$ cat config.mk
export PLATFORM = ihp-sg13g2
export DESIGN_NAME = regbank_wb_arbiter
export DESIGN_NICKNAME = d
export VERILOG_FILES = /design/src/rtl/regbank_pkg.sv /design/src/rtl/regbank_scoreboard.sv /design/src/rtl/regbank_wb_arbiter.sv
export SDC_FILE = /design/constraint.sdc
export NUM_CORES = 1
export LEC_CHECK = 0
export CAP_MARGIN = 30
export CORE_MARGIN = 22
export CORE_UTILIZATION = 50
export DETAILED_ROUTE_END_ITERATION = 12
export DONT_BUFFER_PORTS = 1
export GPL_TIMING_DRIVEN = 1
export PLACE_DENSITY_LB_ADDON = 0.2
export SLEW_MARGIN = 10
export SYNTH_ARGS = -nofsm -noshare
export SYNTH_HDL_FRONTEND = slang
export SYNTH_SLANG_ARGS = --single-unit
$ cat constraint.sdc
create_clock -name CLK -period 2.2 [get_ports CLK]
set_input_delay 0.44 -clock CLK [delete_from_list [all_inputs] [get_ports CLK]]
set_output_delay 0.44 -clock CLK [all_outputs]
set_load 0.05 [all_outputs]
$ cat src/rtl/regbank_pkg.sv
// Shared types and defaults for the register-bank write-back arbiter.
// Optional feature macro: REGBANK_X0_HARDWIRE_EN (address 0 hardwired constant).
package regbank_pkg;

  localparam int RB_ADDR_WIDTH = 6;
  localparam int RB_DATA_WIDTH = 32;
  localparam int RB_NUM_REGS   = 64;

  // Side that received the most recent grant.
  typedef enum logic {
    GNT_ALU = 1'b0,
    GNT_MEM = 1'b1
  } last_e;

  // One write-back request as seen by the arbiter.
  typedef struct packed {
    logic                     valid;
    logic [RB_ADDR_WIDTH-1:0] addr;
    logic [RB_DATA_WIDTH-1:0] data;
  } wb_req_t;

endpackage

$ cat src/rtl/regbank_scoreboard.sv
// Load scoreboard: busy bit per register, running busy count, RAW hazard flag.
// Optional feature macro: REGBANK_X0_HARDWIRE_EN (register 0 never busy/hazardous).
module regbank_scoreboard
  import regbank_pkg::*;
#(
  parameter int ADDR_WIDTH = RB_ADDR_WIDTH,
  parameter int NUM_REGS   = RB_NUM_REGS
) (
  input  logic                  clk,
  input  logic                  rst_n,
  input  logic                  ld_issue_i,
  input  logic [ADDR_WIDTH-1:0] ld_addr_i,
  input  logic                  clr_i,
  input  logic [ADDR_WIDTH-1:0] clr_addr_i,
  input  logic [ADDR_WIDTH-1:0] src_a_i,
  input  logic [ADDR_WIDTH-1:0] src_b_i,
  output logic                  hazard_o,
  output logic [ADDR_WIDTH:0]   pend_cnt_o
);

  localparam int CW = ADDR_WIDTH + 1;

  logic [NUM_REGS-1:0] busy_q, busy_d;
  logic [CW-1:0]       cnt_q, cnt_d;
  logic                set, inc, dec;

  // Next busy vector and incremental count; a set beats a clear on the same register.
  always_comb begin
`ifdef REGBANK_X0_HARDWIRE_EN
    set = ld_issue_i & (|ld_addr_i);
`else
    set = ld_issue_i;
`endif
    inc    = set & ~busy_q[ld_addr_i];
    dec    = clr_i & busy_q[clr_addr_i] & ~(set & (ld_addr_i == clr_addr_i));
    busy_d = busy_q;
    if (clr_i) busy_d[clr_addr_i] = 1'b0;
    if (set)   busy_d[ld_addr_i]  = 1'b1;
    cnt_d  = cnt_q + CW'(inc) - CW'(dec);
  end

  // Scoreboard state.
  always_ff @(posedge clk or negedge rst_n) begin
    if (!rst_n) begin
      busy_q <= '0;
      cnt_q  <= '0;
    end else begin
      busy_q <= busy_d;
      cnt_q  <= cnt_d;
    end
  end

  // Hazard looks only at registered state, so a clear this cycle is not bypassed.
  always_comb begin
`ifdef REGBANK_X0_HARDWIRE_EN
    hazard_o = (busy_q[src_a_i] & (|src_a_i)) | (busy_q[src_b_i] & (|src_b_i));
`else
    hazard_o = busy_q[src_a_i] | busy_q[src_b_i];
`endif
  end

  assign pend_cnt_o = cnt_q;

endmodule

$ cat src/rtl/regbank_wb_arbiter.sv
// Round-robin ALU/MEM write-back arbiter with a registered register-bank write port.
// Same-address collisions grant MEM first so the younger ALU value lands last.
// Optional feature macro: REGBANK_X0_HARDWIRE_EN (address 0 hardwired constant).
module regbank_wb_arbiter
  import regbank_pkg::*;
#(
  parameter int ADDR_WIDTH = RB_ADDR_WIDTH,
  parameter int DATA_WIDTH = RB_DATA_WIDTH,
  parameter int NUM_REGS   = RB_NUM_REGS
) (
  input  logic                  CLK,
  input  logic                  RST_N,
  input  logic                  ALU_VALID,
  input  logic [ADDR_WIDTH-1:0] ALU_ADDR,
  input  logic [DATA_WIDTH-1:0] ALU_DATA,
  output logic                  ALU_READY,
  input  logic                  MEM_VALID,
  input  logic [ADDR_WIDTH-1:0] MEM_ADDR,
  input  logic [DATA_WIDTH-1:0] MEM_DATA,
  output logic                  MEM_READY,
  input  logic                  LD_ISSUE,
  input  logic [ADDR_WIDTH-1:0] LD_ADDR,
  input  logic [ADDR_WIDTH-1:0] SRC_A,
  input  logic [ADDR_WIDTH-1:0] SRC_B,
  output logic                  HAZARD,
  output logic                  WR_EN,
  output logic [ADDR_WIDTH-1:0] WR_ADDR,
  output logic [DATA_WIDTH-1:0] WR_DATA,
  output logic [ADDR_WIDTH:0]   PEND_CNT
);

  wb_req_t alu_req, mem_req, win_req;
  last_e   last_q, last_d;
  logic    coll, alu_gnt, mem_gnt, xfer, wr_en_d;
  logic    wr_en_q;
  logic [ADDR_WIDTH-1:0] wr_addr_q;
  logic [DATA_WIDTH-1:0] wr_data_q;

  assign alu_req = '{valid: ALU_VALID, addr: ALU_ADDR, data: ALU_DATA};
  assign mem_req = '{valid: MEM_VALID, addr: MEM_ADDR, data: MEM_DATA};

  // Grant selection: lone requester wins, collisions favour MEM, otherwise alternate.
  always_comb begin
    coll = alu_req.valid & mem_req.valid & (alu_req.addr == mem_req.addr);
`ifdef REGBANK_X0_HARDWIRE_EN
    coll = coll & (|mem_req.addr);
`endif
    mem_gnt = mem_req.valid & (~alu_req.valid | coll | (last_q == GNT_ALU));
    alu_gnt = alu_req.valid & ~mem_gnt;
    xfer    = alu_gnt | mem_gnt;
    win_req = mem_gnt ? mem_req : alu_req;
    wr_en_d = xfer;
`ifdef REGBANK_X0_HARDWIRE_EN
    wr_en_d = xfer & (|win_req.addr);
`endif
    last_d = last_q;
    if (mem_gnt)      last_d = GNT_MEM;
    else if (alu_gnt) last_d = GNT_ALU;
  end

  // Arbiter state and one-cycle write pipeline; reset drops any pending write.
  always_ff @(posedge CLK or negedge RST_N) begin
    if (!RST_N) begin
      last_q    <= GNT_ALU;
      wr_en_q   <= 1'b0;
      wr_addr_q <= '0;
      wr_data_q <= '0;
    end else begin
      last_q  <= last_d;
      wr_en_q <= wr_en_d;
      if (xfer) begin
        wr_addr_q <= win_req.addr;
        wr_data_q <= win_req.data;
      end
    end
  end

  assign ALU_READY = alu_gnt;
  assign MEM_READY = mem_gnt;
  assign WR_EN     = wr_en_q;
  assign WR_ADDR   = wr_addr_q;
  assign WR_DATA   = wr_data_q;

  regbank_scoreboard #(
    .ADDR_WIDTH (ADDR_WIDTH),
    .NUM_REGS   (NUM_REGS)
  ) u_sb (
    .clk        (CLK),
    .rst_n      (RST_N),
    .ld_issue_i (LD_ISSUE),
    .ld_addr_i  (LD_ADDR),
    .clr_i      (mem_gnt),
    .clr_addr_i (MEM_ADDR),
    .src_a_i    (SRC_A),
    .src_b_i    (SRC_B),
    .hazard_o   (HAZARD),
    .pend_cnt_o (PEND_CNT)
  );

endmodule
==> flow_summary_export.csv, run 1 <==
group,metric,value,unit
cells_and_area,antennaDiodeCount,0,
clocking,clock_sinks,111,
detailed_routing,wl_per_cell,44.8,um
logic_synthesis,syn_area,13800,um2
logic_synthesis,ys_ff_latch,111,
grt,use_metal4,0.00702,
worst_setup_path,critical-path-max-stage-delay,250,ps
run,cap_viol_max_count,0,
power_and_ir_drop,p_leak,898,nW
cells_and_area,nNetsFinal,882,
logic_synthesis,netlist_instances,795,
worst_setup_path,crit_chain,"mux4_1 > mux4_1 > mux4_1 > or2_1",
floorplan,fp.dieW,210,um
clocking,clk_latency,300,ps
clocking,htreeDepth,4,
logic_synthesis,yosys-top-cells-area,"dfrbpq_1, mux4_1, o21ai_1",
logic_synthesis,synth_top_area_frac,0.395,
cells_and_area,drive_above_1_share,0.0563,
power_and_ir_drop,ir_drop,7.43,mV
worst_setup_path,crit_buf_inv,0,
logic_synthesis,ys_types,38,
logic_synthesis,synth_common_cells,"o21ai_1, dfrbpq_1, a21oi_1",
grt,antenna_found_initial,0,
status,failed_checks,"fanout limit",
grt,gr-usage-metal2,0.255,
logic_synthesis,syn_area_per_cell,17.3,um2
timing,fin_crit_sh,0.849,
cells_and_area,stdcell_count,782,
worst_setup_path,critPathLaunchType,"register",
worst_setup_path,crit_top_cell,"mux4_1",
grt,grt_busiest_layer,"Metal2",
clocking,cts-root-to-sink-buffers,2,
clocking,post_cts_resized,0,
placement,place_area,13200,um2
cells_and_area,areaGrowthSynthToFinish,1.13,%
worst_setup_path,r2r_setup_slack,500,ps
logic_synthesis,syn_nets,894,
timing,setup_viol,0,
floorplan,rows,43,
worst_setup_path,worst-endpoint-arrival,1430,ps
logic_synthesis,synth_most_common_cell,"o21ai_1",
grt,overflow,0,
worst_setup_path,crit_fanout,5,
floorplan,fp.dieH,210,um
placement,numPortBuffers,0,
detailed_routing,wirelength,35.1,mm
timing,fanout_violations,1,
cells_and_area,final_core_util,0.517,
worst_setup_path,critical_path_class,"register to output pin",
timing,worst_hold_slack,246,ps
worst_setup_path,ff2ff_path_depth,9,
status,status,"finished with violations",
clocking,hold_buffers,0,
grt,grt_max_degree,112,
detailed_routing,vias,6527,
clocking,cts_root_buffer,"buf_8",
grt,grt_use_total,0.104,
min_path,hold_class,"primary input to async pin",
cells_and_area,fillCellCount,1479,
clocking,cts_tree,"done",
logic_synthesis,ys_seq_area_frac,0.395,
placement,place_hpwl,26.1,mm
worst_setup_path,endpoint_kind,"output pin",
floorplan,die_area,44000,um2
grt,grt_pass1_vias,6322,
timing,setup-tns-final,0,ps
timing,fin_worst_skew,8.89,ps
timing,min_period,1870,ps
power_and_ir_drop,p_per_area,454,nW/um2
worst_setup_path,r2r-start,"u_sb.busy_q[9]",
detailed_routing,antenna_left,0,
worst_setup_path,r2r-end,"u_sb.pend_cnt_o[6]",
worst_setup_path,critPathSlowestCell,"dfrbpq_1",
timing,worst_pin_slew,459,ps
detailed_routing,drtIter0Drc,547,
worst_setup_path,critical_path.top_delay_family,"multiplexers",
timing,slew_headroom,0.817,
floorplan,core-area,26900,um2
detailed_routing,drtPass1Iterations,4,
detailed_routing,via_per_inst,8.35,
logic_synthesis,synth_top_flop_cell,"dfrbpq_1",
timing,rsz0062_at_grt,"no",
placement,routabilityCongestion,0.596,
timing,finalMaxSlewViolations,0,
floorplan,io_pins,148,
detailed_routing,drc,0,
clocking,clk_pin_slew,30,ps
grt,grt_pass1_wl,50.6,mm
floorplan,start_util,0.511,
clocking,numCtsBuffers,17,
cells_and_area,finish.instance_area,13900,um2
timing,finalHoldViolations,0,
worst_setup_path,worst_ep_required_time,1760,ps
grt,grt.metal3_usage,0.163,
floorplan,taps,0,
logic_synthesis,synth_warnings,1,
timing,max_freq,535,MHz
logic_synthesis,synth_top_area_cell,"dfrbpq_1",
placement,numPlacedInstances,764,
clocking,cts_setup_buffers,0,
[logic make-up (layout without fill, tap and decap cells)]
logic type	count (synthesis)	after routing	synth area share
AOI/OAI and AO/OA	273	273	0.190
and+or+nand+nor	221	221	0.145
DFF	111	111	0.395
buffers and inverters	91	78	0.0742
muxes	79	79	0.174
xor gates and xnor gates	20	20	0.0211
[stage by stage]
step                setup WS, ps  total power, mW
floorplan                   11.1             4.47
global placement             197             4.61
detailed placement           203             4.65
CTS                          307             6.32
global route                 229             6.51
finish                       331             6.31
[layout make-up]
type | count | area (um2) | area share
sequential | 111 | 5440 | 0.391
timing repair buffer | 47 | 345 | 0.0248
inverter | 13 | 76.2 | 0.00548
clock inverter | 1 | 5.44 | 0.000391
clock buffer | 17 | 749 | 0.0539
multi-input combinational | 593 | 7290 | 0.524
[registers in the layout, indices dropped and copies added, names as in the netlist]
| name | cells |
|---|---|
| WR_EN | 1 |
| u_sb.busy_q | 64 |
| WR_ADDR | 6 |
| u_sb.pend_cnt_o | 7 |
| WR_DATA | 32 |
| last_q | 1 |
[worst reg2reg max path, delay by kind of cell, from the launching register on]
kind,cells,stage delay (ps)
AOI/OAI and AO/OA,1,60
xor gates and xnor gates,1,90
buffers and inverters,1,180
DFF,1,210
muxes,2,350
and+or+nand+nor,4,700
[report_power, final]
| part | internal, mW | switching, mW |
|---|---|---|
| clock | 1.09 | 0.571 |
| sequential | 3.19 | 0.570 |
| combinational | 0.483 | 0.400 |
| total | 4.77 | 1.54 |
[routing by layer]
layer   vias to the layer above  wire [um]
Metal3                      361      15500
Metal2                     3163      17000
Metal4                        9       2450
Metal5                        -         27
Metal1                     2994          -
[how the worst max path moves through the flow]
| stage | start | end | slack [ps] | cells past startpoint |
|---|---|---|---|---|
| after floorplan | SRC_B[2] | HAZARD | 10 | 6 |
| after global placement | MEM_ADDR[0] | u_sb.pend_cnt_o[4] | 200 | 10 |
| after detailed placement | LD_ADDR[1] | u_sb.pend_cnt_o[6] | 200 | 9 |
| after CTS | MEM_ADDR[1] | ALU_READY | 310 | 5 |
| after global routing | MEM_ADDR[1] | ALU_READY | 230 | 5 |
| final | u_sb.busy_q[50] | HAZARD | 330 | 4 |
[layout by cell type, fill, tap and decap left out]
master,n
nor2_2,3
mux2_1,27
nor4_2,2
or4_1,3
a21o_1,10
nor4_1,6
nor3_1,8
nor2b_1,16
nand2_2,10
dfrbpq_1,111
buf_8,1
or2_1,7
inv_1,11
xor2_1,10
and4_1,2
inv_2,3
mux4_1,48
buf_16,16
a21oi_2,1
nand4_1,4
or3_1,1
nand3_1,9
mux2_2,4
buf_1,45
a21oi_1,83
nand2_1,34
xnor2_1,10
nor2_1,48
nor2b_2,2
a22oi_1,23
a221oi_1,10
buf_2,2
nand2b_1,18
and3_1,1
and2_1,40
nand3b_1,7
o21ai_1,146
No activity file was read; power rests on OpenSTA's default activity.
==> run 2, diff against run 1 <==
==> constraint.sdc (replaced) <==
create_clock -name CLK -period 1.53 [get_ports CLK]
set_input_delay 0.306 -clock CLK [delete_from_list [all_inputs] [get_ports CLK]]
set_output_delay 0.306 -clock CLK [all_outputs]
set_load 0.05 [all_outputs]
==> run 2 against run 1 <==
Effect of this change: critical path depth rose by 1; sequential share of layout area fell by 2.4 points; power rose by 47%; via count rose by 5.5%; non-clock buffer count rose by 96; worst hold slack got worse by 140 ps; die area did not move; utilization rose by 3.7 points; worst setup slack got worse by 540 ps; final cell count rose by 12%; the flow finishes with violations (fanout limit, setup timing); highest routed layer unchanged; critical path type unchanged; critical endpoint unchanged; count of clock-buffer cells in the layout did not move; clock skew rose by 9.6 ps.
==> flow_summary_export.csv, run 2 (synthesis results as in run 1) <==
group,metric,value,unit
cells_and_area,nNetsFinal,978,
cells_and_area,fillCellCount,1439,
worst_setup_path,critPathSlowestCell,"mux4_1",
timing,min_period,1730,ps
floorplan,die_area,44000,um2
timing,rsz0062_at_grt,"yes",
clocking,clock_sinks,111,
clocking,hold_buffers,0,
worst_setup_path,worst-endpoint-arrival,1430,ps
floorplan,taps,0,
worst_setup_path,worst_ep_required_time,1220,ps
worst_setup_path,critPathLaunchType,"register",
grt,antenna_found_initial,0,
clocking,cts_root_buffer,"buf_8",
detailed_routing,drtPass1Iterations,5,
detailed_routing,wirelength,36.1,mm
power_and_ir_drop,p_leak,849,nW
floorplan,start_util,0.511,
worst_setup_path,crit_chain,"buf_1 > mux4_1 > mux4_1 > mux4_1 > or2_2",
timing,finalHoldViolations,0,
clocking,cts_tree,"done",
worst_setup_path,critical_path_class,"register to output pin",
worst_setup_path,endpoint_kind,"output pin",
cells_and_area,antennaDiodeCount,0,
power_and_ir_drop,ir_drop,13.2,mV
run,cap_viol_max_count,0,
timing,max_freq,577,MHz
timing,finalMaxSlewViolations,0,
placement,routabilityCongestion,0.619,
grt,grt_max_degree,112,
timing,worst_hold_slack,103,ps
clocking,numCtsBuffers,17,
detailed_routing,antenna_left,0,
detailed_routing,vias,6888,
worst_setup_path,crit_top_cell,"mux4_1",
clocking,cts-root-to-sink-buffers,2,
floorplan,fp.dieW,210,um
cells_and_area,drive_above_1_share,0.114,
timing,fanout_violations,1,
cells_and_area,seqCellArea,5470,um2
cells_and_area,layout_commonest_cell,"o21ai_1",
timing,fin_worst_skew,18.5,ps
floorplan,io_pins,148,
grt,grt_use_total,0.107,
power_and_ir_drop,finalPower,9.26,mW
placement,numPortBuffers,0,
detailed_routing,drtIter0Drc,564,
floorplan,rows,43,
cells_and_area,multi_input_area,7350,um2
clocking,clk_pin_slew,30,ps
worst_setup_path,r2r-start,"u_sb.busy_q[10]",
placement,numPlacedInstances,845,
detailed_routing,via_per_inst,7.85,
status,failed_checks,"fanout limit, setup timing",
grt,grt_pass1_vias,6567,
timing,worst_pin_slew,357,ps
detailed_routing,wl_per_cell,41.1,um
cells_and_area,largest_reg_flops,64,
cells_and_area,stdcell_count,878,
floorplan,core-area,26900,um2
floorplan,fp.dieH,210,um
timing,setup_viol,7,
placement,place_hpwl,27.2,mm
grt,overflow,0,
min_path,hold_class,"primary input to async pin",
timing,setup_slack,-204,ps
cells_and_area,final_cell_mix,"o21ai_1, buf_1, dfrbpq_1, a21oi_1, mux4_1",
clocking,clk_latency,310,ps
timing,fin_crit_sh,1.13,
detailed_routing,drc,0,
timing,slew_headroom,0.858,
worst_setup_path,crit_fanout,3,
cells_and_area,largest_register,"u_sb.busy_q",
worst_setup_path,critical-path-max-stage-delay,240,ps
cells_and_area,areaGrowthSynthToFinish,8.29,%
status,status,"finished with violations",
clocking,htreeDepth,4,
power_and_ir_drop,p_per_area,622,nW/um2
worst_setup_path,cp-startpoint,"u_sb.busy_q[5]",
grt,grt_pass1_wl,52.2,mm
-- run 2: stage by stage --
stage	utilization	instance area (um2)	TNS (ps)	setup WS (ps)
final	0.553	14900	-289	-204
after global routing	0.553	14900	-842	-275
after CTS	0.550	14800	-214	-214
after detailed placement	0.517	13900	-1920	-260
after global placement	0.517	13900	-1440	-201
after floorplan	-	14000	-374	-82.8
-- run 2: metal layers --
layer / vias up / share of wire / wire length (um) / track usage
Metal1: 3193 / - / - / -
Metal2: 3317 / 0.46 / 16500 / 0.252
Metal3: 372 / 0.47 / 16900 / 0.176
Metal4: 6 / 0.074 / 2660 / 0.00743
Metal5: - / 0.00094 / 34 / 0
-- run 2: power breakdown --
| part | internal [mW] | switching (mW) |
|---|---|---|
| Combinational | 0.805 | 0.714 |
| Sequential | 4.61 | 0.744 |
| Clock | 1.57 | 0.812 |
-- run 2: repair_timing --
action / in CTS / in global routing
gates resized for setup: 23 / 9
endpoints found under the hold margin: 0 / 0
setup buffers: 7 / 9
setup endpoints to repair: 7 / 8
gates cloned: 0 / 0
pin swaps: 3 / 7
-- run 2: final timing paths --
check | endpoint | slack, ps | cells past startpoint
min in group CLK | WR_DATA[31] | 110 | 2
max reg2reg | u_sb.pend_cnt_o[4] | -20 | 9
min reg2reg | last_q | 320 | 1
max in group asynchronous | u_sb.busy_q[46] | 1300 | 0
max | HAZARD | -200 | 5
min | WR_DATA[16] | 100 | 0
-- run 2: critical path: cells and delay by family, from the launching register on --
kind	cells	cell delay, ps
flip-flops	1	190
buffers and inverters	1	100
AND/OR/NAND/NOR	1	220
multiplexers	3	620
-- run 2: area by class of cell --
cell class | count | share of cell area
clock inverter | 1 | 0.000366
inverter | 13 | 0.00512
clock buffer | 17 | 0.0503
timing repair buffer | 143 | 0.0833
multi-input combinational | 593 | 0.494
sequential | 111 | 0.367
==> run 3, diff against run 2 <==
--- a/config.mk
+++ b/config.mk
@@ -6,8 +6,9 @@
 export NUM_CORES = 1
 export LEC_CHECK = 0
 export CAP_MARGIN = 30
-export CORE_MARGIN = 22
+export CORE_MARGIN = 30
 export CORE_UTILIZATION = 50
+export CTS_BUF_LIST = sg13g2_buf_4
 export DETAILED_ROUTE_END_ITERATION = 12
 export DONT_BUFFER_PORTS = 1
 export GPL_TIMING_DRIVEN = 1
==> run 3 against run 2 <==
Effect of this change: the flow still finishes with violations (fanout limit, setup timing); sequential cell count unchanged; design area is 3.7% lower; count of clock-buffer cells in the layout unchanged; largest power group unchanged; clock power fell by 56%; power is 15% lower; global-route usage shrank 1.2 points; worst setup slack got worse by 22 ps; final cell count down 0.11%; via count decreased by 0.10%; register-to-register slack got worse by 130 ps; highest routed layer unchanged; critical path depth stayed put; wire length rose by 3.0%.
==> flow_summary_export.csv, run 3 (synthesis results as in run 1) <==
group,metric,value,unit
grt,grt_use_total,0.0948,
floorplan,fp.dieW,226,um
clocking,cts-root-to-sink-buffers,2,
grt,grt.metal3_usage,0.170,
timing,fin_worst_skew,17.3,ps
placement,numPlacedInstances,847,
timing,setup_slack,-227,ps
detailed_routing,drtIter0Drc,669,
timing,fin_crit_sh,1.15,
floorplan,fp.dieH,226,um
grt,antenna_found_initial,0,
detailed_routing,wl_per_cell,42.4,um
cells_and_area,areaGrowthSynthToFinish,4.31,%
clocking,clk_pin_slew,70,ps
timing,fanout_violations,1,
timing,rsz0062_at_grt,"yes",
grt,grt_busiest_layer,"Metal2",
status,status,"finished with violations",
grt,grt_max_degree,112,
timing,worst_pin_slew,366,ps
status,failed_checks,"fanout limit, setup timing",
detailed_routing,via_per_inst,7.85,
detailed_routing,drc,0,
cells_and_area,largest_register,"u_sb.busy_q",
cells_and_area,antennaDiodeCount,0,
cells_and_area,nNetsFinal,977,
detailed_routing,antenna_left,0,
clocking,cts_tree,"done",
cells_and_area,largest_reg_flops,64,
floorplan,taps,0,
cells_and_area,multi_input_area,7320,um2
floorplan,die_area,51000,um2
grt,grt_pass1_wl,54.0,mm
timing,finalHoldViolations,0,
floorplan,start_util,0.511,
timing,setup_viol,8,
timing,max_freq,569,MHz
cells_and_area,seqCellArea,5490,um2
cells_and_area,drive_above_1_share,0.128,
detailed_routing,vias,6881,
clocking,hold_buffers,0,
worst_setup_path,critPathLaunchType,"register",
run,cap_viol_max_count,0,
worst_setup_path,crit_fanout,4,
cells_and_area,final_core_util,0.533,
detailed_routing,drtPass1Iterations,4,
cells_and_area,layout_commonest_cell,"o21ai_1",
timing,slew_headroom,0.854,
grt,gr-usage-metal2,0.209,
worst_setup_path,worst_ep_required_time,1220,ps
min_path,hold_class,"primary input to async pin",
clocking,clk_latency,330,ps
power_and_ir_drop,ir_drop,9.09,mV
worst_setup_path,worst-endpoint-arrival,1450,ps
cells_and_area,stdcell_count,877,
floorplan,core-area,26900,um2
grt,grt_pass1_vias,6969,
timing,finalMaxSlewViolations,0,
clocking,clock_sinks,111,
power_and_ir_drop,p_per_area,551,nW/um2
grt,use_metal4,0.00325,
placement,numPortBuffers,0,
grt,overflow,0,
floorplan,io_pins,148,
cells_and_area,final_cell_mix,"o21ai_1, buf_1, dfrbpq_1, a21oi_1",
clocking,cts_root_buffer,"buf_4",
placement,routabilityCongestion,0.590,
floorplan,rows,43,
timing,min_period,1760,ps
clocking,htreeDepth,4,
power_and_ir_drop,p_leak,860,nW
timing,setup-tns-final,-1010,ps
worst_setup_path,endpoint_kind,"output pin",
placement,place_hpwl,28.4,mm
worst_setup_path,critical_path_class,"register to output pin",
detailed_routing,wirelength,37.2,mm
cells_and_area,fillCellCount,1495,
clocking,numCtsBuffers,17,
-- run 3: cell types whose count changed in the layout (fill, tap and decap cells not counted), sizes merged --
cell | before | now
buf | 160 | 159
-- run 3: power breakdown --
part           internal, mW  switching, mW  total [mW]
combinational         0.790          0.737        1.53
clock                 0.409          0.630        1.04
sequential             4.60          0.733        5.34
total                  5.80           2.10        7.90
-- run 3: per-layer routing --
layer | part of all wire | vias up | wire length, um
Metal1 | - | 3189 | -
Metal4 | 0.056 | 15 | 2070
Metal2 | 0.44 | 3335 | 16400
Metal3 | 0.50 | 342 | 18500
Metal5 | 0.0049 | - | 182
-- run 3: worst paths after layout --
path                                       from  cells after the start                 end  slack [ps]
worst max-delay path             u_sb.busy_q[7]                      5              HAZARD        -230
worst min-delay path                      RST_N                      0         WR_DATA[16]         100
worst max register to register  u_sb.busy_q[60]                     10  u_sb.pend_cnt_o[4]        -150
worst min register to register           last_q                      1              last_q         330
max in group asynchronous                 RST_N                      0     u_sb.busy_q[14]        1350
min in group CLK                   MEM_DATA[12]                      2         WR_DATA[12]         100
-- run 3: stage by stage --
step / total power [mW] / hold slack, ps / instance area, um2 / setup WS [ps]
final: 7.90 / 101 / 14300 / -227
after global routing: 8.21 / 54.3 / 14300 / -296
after CTS: 7.86 / 76.8 / 14300 / -232
after detailed placement: 6.81 / 314 / 13900 / -229
after global placement: 6.76 / 300 / 13900 / -220
after floorplan: 6.46 / 292 / 14000 / -82.8
-- run 3: repair_timing --
item                       CTS  global route
pin swaps                    4             4
gates resized for setup     19            23
setup endpoints to repair    7            10
setup buffers                9             4
-- run 3: final cells by class --
class,instances,area share
inverters,13,0.00531
multi-input cells,593,0.510
clock buffers,17,0.0172
flip-flops and latches,111,0.383
repair buffers,142,0.0842
clock inverters,1,0.000379
-- run 3: critical path, cell delays in order, from the launching register on --
cell and delay [ps]:
dfrbpq_1 210, buf_2 100, mux4_1 190, mux4_1 190
mux4_1 210, or2_2 230
